==> config.mk <==
export PLATFORM = asap7
export DESIGN_NAME = simon_input_conditioner_flat
export DESIGN_NICKNAME = d
export VERILOG_FILES = /design/src/rtl/simon_input_conditioner_if.sv /design/src/rtl/simon_input_conditioner.sv /design/src/flat_wrapper.sv
export SDC_FILE = /design/constraint.sdc
export NUM_CORES = 1
export LEC_CHECK = 0
export ABC_AREA = 1
export BUFFER_PORTS_ARGS = -buffer_cell BUFx2_ASAP7_75t_R
export CAP_MARGIN = 40
export CORE_UTILIZATION = 38
export CORNER = BC
export CTS_BUF_LIST = BUFx4_ASAP7_75t_R
export DETAILED_ROUTE_END_ITERATION = 10
export GPL_ROUTABILITY_DRIVEN = 1
export PLACE_DENSITY_LB_ADDON = 0.3
export SLEW_MARGIN = 20
export SYNTH_ARGS = -nofsm -noshare
export SYNTH_HDL_FRONTEND = slang
export SYNTH_SLANG_ARGS = --single-unit
==> constraint.sdc <==
# times in ps, capacitances in fF
create_clock -name clk -period 465 [get_ports clk]
set_clock_uncertainty 15 [all_clocks]
set_input_delay 93 -clock clk [delete_from_list [all_inputs] [get_ports clk]]
set_output_delay 93 -clock clk [all_outputs]
set_load 0.5 [all_outputs]
==> src/rtl/simon_input_conditioner_if.sv <==
// Signal bundle between the board-side raw controls and the Simon core inputs.
// The conditioner is the slave: it takes in raw button/switches and drives the clean outputs.
interface simon_input_conditioner_if;
    logic       btn_raw;
    logic [3:0] sw_pattern;
    logic       sw_level;
    logic       pclk;
    logic [3:0] pattern;
    logic       level;
    logic       press;

    modport master (
        output btn_raw, sw_pattern, sw_level,
        input  pclk, pattern, level, press
    );

    modport slave (
        input  btn_raw, sw_pattern, sw_level,
        output pclk, pattern, level, press
    );
endinterface

==> src/rtl/simon_input_conditioner.sv <==
// Synchronizes and debounces the board button and switches, then emits one glitch-free
// pclk pulse per press with pattern/level frozen around it (setup before, hold after).
module simon_input_conditioner #(
    parameter int DEBOUNCE_CYCLES = 16,
    parameter int PULSE_CYCLES    = 4
) (
    input  logic                       clk,
    input  logic                       rst,
    simon_input_conditioner_if.slave   io
);

    localparam int DW = $clog2(DEBOUNCE_CYCLES + 1);
    localparam int PW = (PULSE_CYCLES > 1) ? $clog2(PULSE_CYCLES) : 1;
    localparam logic [DW-1:0] DB_LAST = DW'(DEBOUNCE_CYCLES - 1);
    localparam logic [PW-1:0] P_LAST  = PW'(PULSE_CYCLES - 1);

    localparam logic [1:0] ST_IDLE  = 2'd0;
    localparam logic [1:0] ST_SETUP = 2'd1;
    localparam logic [1:0] ST_HIGH  = 2'd2;
    localparam logic [1:0] ST_HOLD  = 2'd3;

    logic          btn_meta, btn_sync;
    logic [4:0]    sw_meta, sw_sync;
    logic          btn_db, btn_db_q;
    logic [DW-1:0] btn_cnt;
    logic [4:0]    sw_db, sw_cand;
    logic [DW-1:0] sw_cnt;
    logic          press_r;
    logic [1:0]    state;
    logic [PW-1:0] pcnt;
    logic          pclk_r;
    logic [3:0]    pattern_r;
    logic          level_r;

    // NOTE: all state uses non-blocking assignments so every flop samples pre-edge values,
    // which is what makes the two synchronizer stages a real two-flop chain.
    always_ff @(posedge clk or negedge rst) begin
        if (!rst) begin
            btn_meta <= 1'b0;
            btn_sync <= 1'b0;
            sw_meta  <= '0;
            sw_sync  <= '0;
        end else begin
            btn_meta <= io.btn_raw;
            btn_sync <= btn_meta;
            sw_meta  <= {io.sw_level, io.sw_pattern};
            sw_sync  <= sw_meta;
        end
    end

    // Button: accept a new level only after DEBOUNCE_CYCLES consecutive disagreeing cycles.
    always_ff @(posedge clk or negedge rst) begin
        if (!rst) begin
            btn_db  <= 1'b0;
            btn_cnt <= '0;
        end else if (btn_sync == btn_db) begin
            btn_cnt <= '0;
        end else if (btn_cnt >= DB_LAST) begin
            btn_db  <= btn_sync;
            btn_cnt <= '0;
        end else begin
            btn_cnt <= btn_cnt + DW'(1);
        end
    end

    // Switches: one counter for the whole vector; a new candidate restarts the count at one.
    always_ff @(posedge clk or negedge rst) begin
        if (!rst) begin
            sw_db   <= '0;
            sw_cand <= '0;
            sw_cnt  <= '0;
        end else if (sw_sync == sw_db) begin
            sw_cand <= sw_db;
            sw_cnt  <= '0;
        end else if (sw_sync != sw_cand) begin
            sw_cand <= sw_sync;
            sw_cnt  <= DW'(1);
        end else if (sw_cnt >= DB_LAST) begin
            sw_db   <= sw_cand;
            sw_cnt  <= '0;
        end else begin
            sw_cnt  <= sw_cnt + DW'(1);
        end
    end

    always_ff @(posedge clk or negedge rst) begin
        if (!rst) begin
            btn_db_q <= 1'b0;
            press_r  <= 1'b0;
        end else begin
            btn_db_q <= btn_db;
            press_r  <= btn_db & ~btn_db_q;
        end
    end

    // Pulse sequencer: outputs are registered so pclk never glitches; presses outside IDLE are dropped.
    always_ff @(posedge clk or negedge rst) begin
        if (!rst) begin
            state     <= ST_IDLE;
            pcnt      <= '0;
            pclk_r    <= 1'b0;
            pattern_r <= '0;
            level_r   <= 1'b0;
        end else begin
            case (state)
                ST_IDLE: begin
                    pattern_r <= sw_db[3:0];
                    level_r   <= sw_db[4];
                    pclk_r    <= 1'b0;
                    if (press_r) state <= ST_SETUP;
                end
                ST_SETUP: begin
                    state  <= ST_HIGH;
                    pclk_r <= 1'b1;
                    pcnt   <= P_LAST;
                end
                ST_HIGH: begin
                    if (pcnt == '0) begin
                        state  <= ST_HOLD;
                        pclk_r <= 1'b0;
                        pcnt   <= P_LAST;
                    end else begin
                        pcnt <= pcnt - PW'(1);
                    end
                end
                ST_HOLD: begin
                    if (pcnt == '0) state <= ST_IDLE;
                    else            pcnt  <= pcnt - PW'(1);
                end
                default: begin
                    state  <= ST_IDLE;
                    pclk_r <= 1'b0;
                end
            endcase
        end
    end

    assign io.pclk    = pclk_r;
    assign io.pattern = pattern_r;
    assign io.level   = level_r;
    assign io.press   = press_r;

endmodule

==> src/flat_wrapper.sv <==
// flat-port wrapper written by rule: the top's interface ports become plain ports
module simon_input_conditioner_flat 
#(
    parameter int DEBOUNCE_CYCLES = 16,
    parameter int PULSE_CYCLES    = 4
)
  (clk, rst, io_btn_raw, io_sw_pattern, io_sw_level, io_pclk, io_pattern, io_level, io_press);
  simon_input_conditioner_if io_i ();
  input  logic clk;
  input  logic rst;
  input wire logic [$bits(io_i.btn_raw)-1:0] io_btn_raw;
  input wire logic [$bits(io_i.sw_pattern)-1:0] io_sw_pattern;
  input wire logic [$bits(io_i.sw_level)-1:0] io_sw_level;
  output wire logic [$bits(io_i.pclk)-1:0] io_pclk;
  output wire logic [$bits(io_i.pattern)-1:0] io_pattern;
  output wire logic [$bits(io_i.level)-1:0] io_level;
  output wire logic [$bits(io_i.press)-1:0] io_press;
  assign io_i.btn_raw = io_btn_raw;
  assign io_i.sw_pattern = io_sw_pattern;
  assign io_i.sw_level = io_sw_level;
  assign io_pclk = io_i.pclk;
  assign io_pattern = io_i.pattern;
  assign io_level = io_i.level;
  assign io_press = io_i.press;
  simon_input_conditioner #(.DEBOUNCE_CYCLES(DEBOUNCE_CYCLES), .PULSE_CYCLES(PULSE_CYCLES)) u_core (.clk(clk), .rst(rst), .io(io_i));
endmodule
==> results of run 1 <==
[worst paths after layout]
kind	startpoint	to	slack, ps	depth (start not counted)
max	u_core.io.pattern[2]$_DFFE_PN0P_	io_pattern[2]	248	2
min	u_core.sw_meta[1]$_DFF_PN0_	u_core.sw_sync[1]$_DFF_PN0_	16	1
max reg2reg	u_core.sw_sync[1]$_DFF_PN0_	u_core.sw_db[4]$_DFFE_PN0P_	279	7
min reg2reg	u_core.sw_meta[1]$_DFF_PN0_	u_core.sw_sync[1]$_DFF_PN0_	16	1
max in group asynchronous	rst	u_core.pcnt[1]$_DFFE_PN0P_	349	1
min in group asynchronous	rst	u_core.sw_meta[2]$_DFF_PN0_	58	1
[through the flow]
step	total power, mW	hold WS (ps)
final	0.260	15.5
after CTS	0.263	15.5
after floorplan	0.176	15.8
after global routing	0.271	16.7
after detailed placement	0.185	16.2
after global placement	0.184	16.0
[sequential cells by signal (all words and copies together), names as in the netlist, 2 cells and up]
| name | flops |
|---|---|
| u_core.io.pattern | 4 |
| u_core.sw_cand | 5 |
| u_core.sw_db | 5 |
| u_core.state | 2 |
| u_core.btn_cnt | 4 |
| u_core.sw_meta | 5 |
| u_core.pcnt | 2 |
| u_core.sw_cnt | 4 |
| u_core.sw_sync | 5 |
[layer usage]
| layer | vias up | wire length [um] | GRT usage, % |
|---|---|---|---|
| M1 | 566 | - | - |
| M2 | 753 | 131 | 9.13 |
| M3 | 36 | 150 | 7.51 |
| M4 | 8 | 26 | 2.08 |
| M5 | 0 | 6 | 1.22 |
| M6 | 0 | 0 | 0 |
| M7 | - | 0 | 0 |
[logic make-up after synthesis]
family | Yosys count
AND/OR/NAND/NOR | 51
flip-flops | 43
XOR/XNOR | 11
buffers and inverters | 41
other | 1
AO/OA/AOI/OAI | 21
[Yosys cell counts, drive strengths merged]
library cell	instances	area, um2
OA21	5	0.510
XNOR2	5	0.860
DFFASRHQN	43	16.3
TIEHI	1	0.0437
BUF	1	0.0729
AND3	4	0.350
OR2	1	0.0875
OAI21	7	0.816
INV	40	1.78
NOR3	1	0.160
NAND3	6	1.09
XOR2	6	0.991
AO21	7	0.612
AOI21	1	0.117
AND2	5	0.437
NAND2	16	1.75
NOR2	18	1.81
AO22	1	0.131
[final cells by class]
type	instances	area (um2)	area share [%]
Sequential cell	43	16.3	49.0
Multi-Input combinational cell	83	9.72	29.2
Tie cell	43	1.88	5.65
Tap cell	62	1.81	5.43
Inverter	40	1.78	5.34
Timing Repair Buffer	14	1.02	3.07
Clock buffer	7	0.714	2.15
Clock inverter	1	0.0583	0.175
[power by group through the flow]
stage | combinational [mW] | clock, mW | sequential (mW)
floorplan | 0.0480 | 0 | 0.128
detailed placement | 0.0556 | 0 | 0.129
CTS | 0.0557 | 0.0816 | 0.126
finish | 0.0553 | 0.0792 | 0.126
global route | 0.0589 | 0.0848 | 0.127
global placement | 0.0552 | 0 | 0.129
==> results.md, run 1 <==
- Post-detail-place hpwl: 244 um
- Remaining global-route overflow: 0
- Max capacitance violation total: 0
- Post-Syn Instances: 168
- Crit end category: output pin
- Final routed wirelength across all metal layers: 314 um
- Horizontal die dimension: 10.6 um
- Clock latency on the worst-skew pair: 42 ps
- PostCTS Resize Cnt: 0
- Avg Cell Area, Syn: 0.166 um2
- List of cells traversed by the critical path: INVx1 > BUFx2
- Post-synthesis xor/xnor area fraction: 6.63%
- Standard cell with the maximum stage delay on the critical path: DFFASRHQNx1_ASAP7_75t_R
- Register area share after synthesis: 58.4%
- Share of cells above drive strength 1: 22.1%
- Dominant combinational cell family by area after synthesis: simple AND/OR/NAND/NOR gates
- Number of hold buffers added after CTS: 0
- Number of search-and-repair iterations in the first detailed-routing pass: 2
- Final net count: 238
- Fin. max-slew vios: 0
- Crit path setup slack, layout: 248 ps
- Post-synth cell types: 24
- Fill cell total of the finished layout: 358
- Final-layout setup total negative slack: 0 ps
- Detailed Route Iter0 Violations: 89
- Placeable core region: 71.4 um2
- TritonCTS sink count: 43
- Area added between synthesis and finish: 19.2%
- Buffer and inverter count on the worst path: 2
- Static Leakage: 14.1 nW
- Min Clock Period, post-route: 217 ps
- Achievable clock frequency: 4.60 GHz
- Power share of the clock group: 30.4%
- Fraction of the mapped netlist area in compound gates: 7.83%
- Number of endpoints failing setup at the final stage: 0
- Final hold vios: 0
- Final Core Density: 46.6%
- IO Count: 15
- All-Layer GR Usage: 4.04%
- Post-synthesis share of cell area spent on full adders, half adders and majority gates: 0%
- Die Height: 10.6 um
- Design internal power: 174 uW
- Final clock period utilization by the worst path: 46.8%
- Crit Path Category: reg -> out
- Relative contribution of combinational cells to total power: 21.2%
- CP Max Fanout: 2
- Routed wirelength normalized by instance count: 1.07 um
- Remaining max-slew budget at the tightest pin: 57.0%
- Hold Path Class: reg -> reg
- Total vias in the final route: 1363
- Row cnt: 31
- Final design instance area without fill: 33.3 um2
- Placement-stage cell area: 32.5 um2
- First-pass GRT wire length: 577 um
- Kind of start point of the critical path: register
- Routability cong.: 0.530
- Cell chosen for the clock root: BUFx4_ASAP7_75t_R
- Simple-gate portion of the synthesized area: 20.4%
- Via/cell ratio: 4.65
- ANT cells: 0
- Total of flip-flops plus latches after synthesis: 43
- Maximum resistive drop on vdd: 1.97 mV
- Number of I/O port buffers: 14
- Initial cell density of the core: 39.1%
- Result of the run: finished clean
- Maximum single-stage delay on the critical path: 46 ps
- Clock tree from TritonCTS: built
- Count of antenna-violating nets left after detailed routing: 0
- Number of H-tree levels: 2
- Via count of the first global-routing pass: 1330
- # placed instances: 285
- Maximum number of pins on one net before global-route repair: 44
- Unrepaired setup endpoints after global routing: no
- Synth Cell Area: 27.9 um2
- Setup bufs post-CTS: 0
- Number of clock buffers inserted by TritonCTS: 5
- Clock slew seen by the registers of the worst setup and hold paths: 17 ps
- Switching Share: 33.2%
- Tightest Pin Transition: 138 ps
- Bufs on Longest Clock Path: 2
- Critical path's top delay family: flip-flops
- Final cell count without fillers: 293
- Critical path data arrival time: 109 ps
- Yosys warnings: 1
- Highest-count cells in the layout ignoring fill and taps: DFFASRHQNx1_ASAP7_75t_R, TIEHIx1_ASAP7_75t_R, INVx1_ASAP7_75t_R
- DR DRC count: 0
- DIE AREA: 112 um2
- Power density cells: 7820 nW/um2
- Switching power: 86.4 uW
- Part of the power in registers: 48.3%
- Pre-CTS setup slack: 281 ps
- Endpoint required time on the critical path: 357 ps
No activity file was read; power rests on OpenSTA's default activity.
==> inputs of run 2 (changes only) <==
- ABC_AREA: 1 -> 0
- clock period: 465 -> 204 ps (I/O delays scaled with it)
==> results.md, run 2 <==
- Clock latency on the worst-skew pair: 43 ps (about the same)
- First-pass GRT wire length: 600 um (+4.0%)
- Number of clock buffers inserted by TritonCTS: 5 (unchanged)
- Final hold vios: 0 (unchanged)
- Max capacitance violation total: 0 (unchanged)
- Die Height: 10.3 um (-2.5%)
- Switching power: 246 uW (+180%)
- Share of cells above drive strength 1: 30.6% (+8.5 points)
- Min Clock Period, post-route: 198 ps
- Achievable clock frequency: 5.06 GHz
- Number of I/O port buffers: 14 (unchanged)
- Cell types occupying the most area after synthesis: DFFASRHQNx1_ASAP7_75t_R, INVx1_ASAP7_75t_R, OA21x2_ASAP7_75t_R
- Number of H-tree levels: 2 (unchanged)
- Clock tree from TritonCTS: built
- Avg Cell Area, Syn: 0.172 um2 (+3.3%)
- Hold Path Class: in -> reg
- Count of antenna-violating nets left after detailed routing: 0 (unchanged)
- Endpoint required time on the critical path: 218 ps (-139 ps)
- Number of endpoints failing setup at the final stage: 0 (unchanged)
- Crit Path Category: reg -> reg
- Kind of start point of the critical path: register
- Cell chosen for the clock root: BUFx4_ASAP7_75t_R
- Detailed Route Iter0 Violations: 11 (-88%)
- Result of the run: finished clean
- Row cnt: 30 (-3.2%)
- Final-layout setup total negative slack: 0 ps (unchanged)
- Number of search-and-repair iterations in the first detailed-routing pass: 3 (+1)
- Initial cell density of the core: 39.2% (+0.14 points)
- Fin. max-slew vios: 0 (unchanged)
- Commonest register cell after synthesis: DFFASRHQNx1_ASAP7_75t_R
- Hold EP: u_core.btn_meta$_DFF_PN0_
- Depth of the worst register-to-register path: 4 (-3)
- Synth Cell Area: 26.3 um2 (-6.0%)
- Startpoint of the most critical hold path: io_btn_raw
- Final Core Density: 48.6% (+2.0 points)
- Relative contribution of combinational cells to total power: 28.9% (+7.7 points)
- Power, Total: 748 uW (+190%)
- Placeable core region: 66.9 um2 (-6.3%)
- DR DRC count: 0 (unchanged)
- Cell type with the highest aggregate area in the netlist: DFFASRHQNx1_ASAP7_75t_R
- Final clock period utilization by the worst path: 96.8%
- Final design instance area without fill: 32.5 um2 (-2.4%)
- Routed length on M2: 131 um (unchanged)
- Clock slew seen by the registers of the worst setup and hold paths: 19 ps (+2 ps)
- Proportion of synthesized flip-flops having asynchronous set or reset: 100% (unchanged)
- Placement-stage cell area: 30.9 um2 (-5.1%)
- Area added between synthesis and finish: 23.8%
- TritonCTS sink count: 43 (unchanged)
- Remaining max-slew budget at the tightest pin: 54.6% (-2.3 points)
- Post-Route Hold Slack: 3.40 ps (-12.1 ps)
- Post-synth top area share: 62.1% (+3.7 points)
- Endpoint of the most critical register-to-register path: u_core.sw_db[1]$_DFFE_PN0P_
- Fill cell total of the finished layout: 360 (+0.56%)
- Reg-to-reg setup timing slack: 6 ps (-272 ps)
- Critical path data arrival time: 211 ps (+102 ps)
- Post-Syn Instances: 153 (-8.9%)
- Remaining global-route overflow: 0 (unchanged)
- IO Count: 15 (unchanged)
- Bufs on Longest Clock Path: 2 (unchanged)
- Most common cell in the synthesized netlist: DFFASRHQNx1_ASAP7_75t_R
- Power density cells: 23000 nW/um2 (+190%)
- Design internal power: 502 uW (+190%)
- Post-synth cell types: 25 (+4.2%)
- Maximum number of pins on one net before global-route repair: 44 (unchanged)
- Unrepaired setup endpoints after global routing: no
- Routed wirelength normalized by instance count: 1.17 um (+9.1%)
- Total of flip-flops plus latches after synthesis: 43 (unchanged)
- Power share of the clock group: 23.6% (-6.8 points)
- Post-detail-place hpwl: 248 um (+1.4%)
- Via count of the first global-routing pass: 1429 (+7.4%)
- Final net count: 236 (-0.84%)
- Top post-synthesis cells by count: DFFASRHQNx1_ASAP7_75t_R, INVx1_ASAP7_75t_R, OA21x2_ASAP7_75t_R, NAND2x1_ASAP7_75t_R
- Highest-count cells in the layout ignoring fill and taps: DFFASRHQNx1_ASAP7_75t_R, TIEHIx1_ASAP7_75t_R, INVx1_ASAP7_75t_R
- Static Leakage: 13.7 nW (-3.4%)
- ANT cells: 0 (unchanged)
- Total vias in the final route: 1435 (+5.3%)
- Switching Share: 32.9% (-0.27 points)
- DIE AREA: 106 um2 (-4.8%)
- Maximum resistive drop on vdd: 4.59 mV (+130%)
- Crit end category: register
- Via/cell ratio: 4.97 (+6.7%)
- Final routed wirelength across all metal layers: 338 um (+7.6%)
- Register area share after synthesis: 62.1% (+3.7 points)
- Reg-to-Reg Start: u_core.sw_cand[0]$_DFFE_PN0P_
- M3 wire length: 172 um (+15%)
- Routed M4 length: 22 um (-15%)
- Horizontal die dimension: 10.3 um (-2.5%)
- Yosys warnings: 1 (unchanged)
- CP Max Fanout: 8 (+6)
- Part of the power in registers: 47.4% (-0.9 points)
- Routability cong.: 0.527 (-0.53%)
- All-Layer GR Usage: 4.33% (+0.29 points)
- Tightest Pin Transition: 145 ps (+7.51 ps)
- Instance count along the most critical hold path: 3 (+2)
run 2: final cells by class:
class	instances	area, um2	share of cell area, %
clock inverters	2	0.146	0.449
multi-input cells	73	8.12	25.0
well taps	60	1.75	5.38
clock buffers	6	0.612	1.88
tie cells	43	1.88	5.79
flip-flops and latches	43	16.3	50.2
repair buffers	31	2.33	7.18
inverters	31	1.36	4.17
run 2: per-layer routing:
metal  share of wire (%)  GRT usage, %
M6                     0             0
M2                    39          8.74
M5                   3.6          1.99
M7                     0             0
M3                    51          8.48
M4                   6.5          2.10
run 2: worst max-delay path by stage:
stage	slack, ps	cells past startpoint	to	from
floorplan	18	5	u_core.sw_db[0]$_DFFE_PN0P_	u_core.sw_sync[0]$_DFF_PN0_
global placement	12	4	u_core.sw_db[3]$_DFFE_PN0P_	u_core.sw_sync[2]$_DFF_PN0_
detailed placement	9	4	u_core.sw_db[3]$_DFFE_PN0P_	u_core.sw_sync[0]$_DFF_PN0_
CTS	6	4	u_core.sw_db[1]$_DFFE_PN0P_	u_core.sw_sync[0]$_DFF_PN0_
global route	2	4	u_core.sw_db[2]$_DFFE_PN0P_	u_core.sw_sync[0]$_DFF_PN0_
finish	6	4	u_core.sw_db[1]$_DFFE_PN0P_	u_core.sw_cand[0]$_DFFE_PN0P_
run 2: kinds of logic after synthesis:
| group | synth area share (%) |
|---|---|
| DFF | 62.1 |
| AOI/OAI and AO/OA | 8.11 |
| xor gates and xnor gates | 8.00 |
| buffers and inverters | 6.83 |
| other | 0.167 |
| and+or+nand+nor | 14.8 |
run 2: timing repair:
item,CTS,global route
setup buffers,0,0
gates resized for setup,0,0
hold endpoints to repair,6,0
hold buffers,12,0
run 2: power by group through the flow:
| stage | sequential, mW | clock [mW] | combinational, mW |
|---|---|---|---|
| final | 0.355 | 0.177 | 0.216 |
| after global routing | 0.359 | 0.190 | 0.230 |
| after CTS | 0.356 | 0.181 | 0.218 |
| after detailed placement | 0.363 | 0 | 0.213 |
| after global placement | 0.362 | 0 | 0.210 |
| after floorplan | 0.344 | 0 | 0.184 |
run 2: critical path, cell delays in order (launching register included):
cell	delay (ps)
DFFASRHQNx1_ASAP7_75t_R	50
XOR2x1_ASAP7_75t_R	21
OR5x1_ASAP7_75t_R	54
NOR3x1_ASAP7_75t_R	24
OA21x2_ASAP7_75t_R	20
run 2: per-stage QoR:
step                setup slack (ps)  instances
CTS                             6.25        289
global route                    2.22        289
finish                          6.44        289
global placement                12.3        269
floorplan                       17.8        195
detailed placement              9.45        269
==> inputs of run 3 (changes only) <==
- clock period: 204 -> 180 ps (I/O delays scaled with it)
==> results.md, run 3 (synthesis results as in run 2) <==
- Reg-to-Reg Start: u_core.sw_sync[4]$_DFF_PN0_
- DR DRC count: 0 (unchanged)
- Unrepaired setup endpoints after global routing: yes
- Achievable clock frequency: 5.42 GHz (+7.0%)
- Highest signal layer in the routed design: M5
- Final design instance area without fill: 34.1 um2 (+5.0%)
- Min Clock Period, post-route: 185 ps (-12.9 ps)
- Bufs on Longest Clock Path: 2 (unchanged)
- Final cell count without fillers: 306 (+5.9%)
- Tightest Pin Transition: 77.2 ps (-68.0 ps)
- Routability cong.: 0.491 (-7.0%)
- Total vias in the final route: 1495 (+4.2%)
- Horizontal die dimension: 10.3 um (unchanged)
- ANT cells: 0 (unchanged)
- Violations in the final reports: setup timing
- Endpoint of the most critical register-to-register path: u_core.sw_db[0]$_DFFE_PN0P_
- Worst setup path endpoint: u_core.sw_db[0]$_DFFE_PN0P_
- Count of antenna-violating nets left after detailed routing: 0 (unchanged)
- CP Max Fanout: 8 (unchanged)
- Remaining global-route overflow: 0 (unchanged)
- M3 wire length: 169 um (-1.7%)
- Cell chosen for the clock root: BUFx4_ASAP7_75t_R
- Static Leakage: 15.1 nW (+11%)
- Clock slew seen by the registers of the worst setup and hold paths: 16 ps (-3 ps)
- Maximum number of pins on one net before global-route repair: 23 (-48%)
- # placed instances: 277 (+3.0%)
- Maximum resistive drop on vdd: 5.03 mV (+9.6%)
- Number of H-tree levels: 2 (unchanged)
- Row cnt: 30 (unchanged)
- Crit Path Category: reg -> reg
- Final clock period utilization by the worst path: 103% (+5.7 points)
- Depth of the worst register-to-register path: 5 (+1)
- Crit path setup slack, layout: -4.65 ps (-11.1 ps)
- Endpoint required time on the critical path: 193 ps (-24 ps)
- Launch point of the worst path: u_core.sw_sync[4]$_DFF_PN0_
- Number of search-and-repair iterations in the first detailed-routing pass: 4 (+1)
- Clock latency on the worst-skew pair: 42 ps (about the same)
- Max capacitance violation total: 0 (unchanged)
- Result of the run: finished with violations
- Die Height: 10.3 um (unchanged)
- Routed length on M2: 140 um (+6.9%)
- Crit end category: register
- Placeable core region: 66.9 um2 (unchanged)
- Via count of the first global-routing pass: 1362 (-4.7%)
- Clock tree from TritonCTS: built
- Area added between synthesis and finish: 30.0%
- PostCTS Resize Cnt: 0 (unchanged)
- Hold Path Class: in -> async
- Kind of start point of the critical path: register
- Share of cells above drive strength 1: 35.8% (+5.2 points)
- Final net count: 255 (+8.1%)
- Initial cell density of the core: 39.2% (unchanged)
- Critical path data arrival time: 198 ps (-13 ps)
- Routed wirelength normalized by instance count: 1.11 um (-5.3%)
- Number of clock buffers inserted by TritonCTS: 5 (unchanged)
- First-pass GRT wire length: 591 um (-1.5%)
- Reg-to-reg setup timing slack: -5 ps (-11 ps)
- Detailed Route Iter0 Violations: 13 (+2)
- IO Count: 15 (unchanged)
- Power density cells: 24900 nW/um2 (+8.0%)
- Via/cell ratio: 4.89 (-1.6%)
- Final routed wirelength across all metal layers: 339 um (+0.30%)
- Number of I/O port buffers: 14 (unchanged)
- Power, Total: 849 uW (+13%)
- DIE AREA: 106 um2 (unchanged)
- TritonCTS sink count: 43 (unchanged)
- Routed M4 length: 22 um (unchanged)
- Placement-stage cell area: 31.8 um2 (+3.1%)
- Number of endpoints failing setup at the final stage: 8 (+8)
- Fin. max-slew vios: 0 (unchanged)
- All-Layer GR Usage: 4.28% (-0.046 points)
- Highest-count cells in the layout ignoring fill and taps: DFFASRHQNx1_ASAP7_75t_R, TIEHIx1_ASAP7_75t_R, BUFx2_ASAP7_75t_R
- Post-detail-place hpwl: 250 um (+0.85%)
- Final hold vios: 0 (unchanged)
- Remaining max-slew budget at the tightest pin: 75.9% (+21 points)
==> run 3: changes by cell type in the layout (fill, tap and decap cells not counted), sizes merged <==
| cell | delta |
|---|---|
| INV | -2 |
| BUF | +19 |
==> run 3: worst min-delay path by stage <==
stage	start	end	slack, ps	cells past startpoint
finish	rst	u_core.sw_sync[1]$_DFF_PN0_	10	3
global placement	u_core.sw_meta[2]$_DFF_PN0_	u_core.sw_sync[2]$_DFF_PN0_	16	1
floorplan	rst	u_core.btn_cnt[0]$_DFF_PN0_	4	0
global route	rst	u_core.sw_sync[1]$_DFF_PN0_	10	3
CTS	io_sw_level	u_core.sw_meta[4]$_DFF_PN0_	0.3	3
detailed placement	u_core.sw_meta[3]$_DFF_PN0_	u_core.sw_sync[3]$_DFF_PN0_	16	1
==> run 3: metrics by stage <==
| stage | setup TNS, ps | setup WS [ps] | hold WS, ps | util, % |
|---|---|---|---|---|
| floorplan | 0 | 0.0222 | 4.10 | - |
| global placement | -0.235 | -0.235 | 15.9 | 47.5 |
| detailed placement | -10.1 | -2.48 | 16.1 | 47.5 |
| CTS | -24.9 | -4.03 | 0.277 | 50.3 |
| global route | -58.1 | -8.08 | 9.88 | 51.0 |
| finish | -25.9 | -4.65 | 10.2 | 51.0 |
==> run 3: power breakdown <==
group	leakage, nW	internal [mW]	total, mW	switching [mW]
clock network	0.457	0.0801	0.184	0.104
registers	4.85	0.349	0.391	0.0424
logic	9.83	0.151	0.273	0.122
==> run 3: repair_timing <==
item / 4_1_cts / 5_1_grt
setup buffers: 1 / 1
hold buffers: 16 / 5
pin swaps: 7 / 4
endpoints found under the setup margin: 8 / 8
endpoints found under the hold margin: 27 / 7
==> run 3: layer usage <==
metal	vias up	track usage (%)
M1	609	-
M2	838	9.16
M3	39	8.36
M4	9	2.36
M5	0	1.13
M6	0	0
M7	-	0
==> run 3: cell type report <==
type,instances,area [um2]
clock buffers,6,0.612
fillers,358,32.8
inverters,31,1.36
multi-input cells,73,8.25
flip-flops and latches,43,16.3
well taps,60,1.75
tie cells,43,1.88
repair buffers,50,3.98
==> run 3: critical path, cell delays in order (launching register included) <==
cell,delay [ps]
DFFASRHQNx1_ASAP7_75t_R,45
BUFx3_ASAP7_75t_R,18
XNOR2x2_ASAP7_75t_R,21
AND5x2_ASAP7_75t_R,41
OR4x1_ASAP7_75t_R,16
OA21x2_ASAP7_75t_R,15
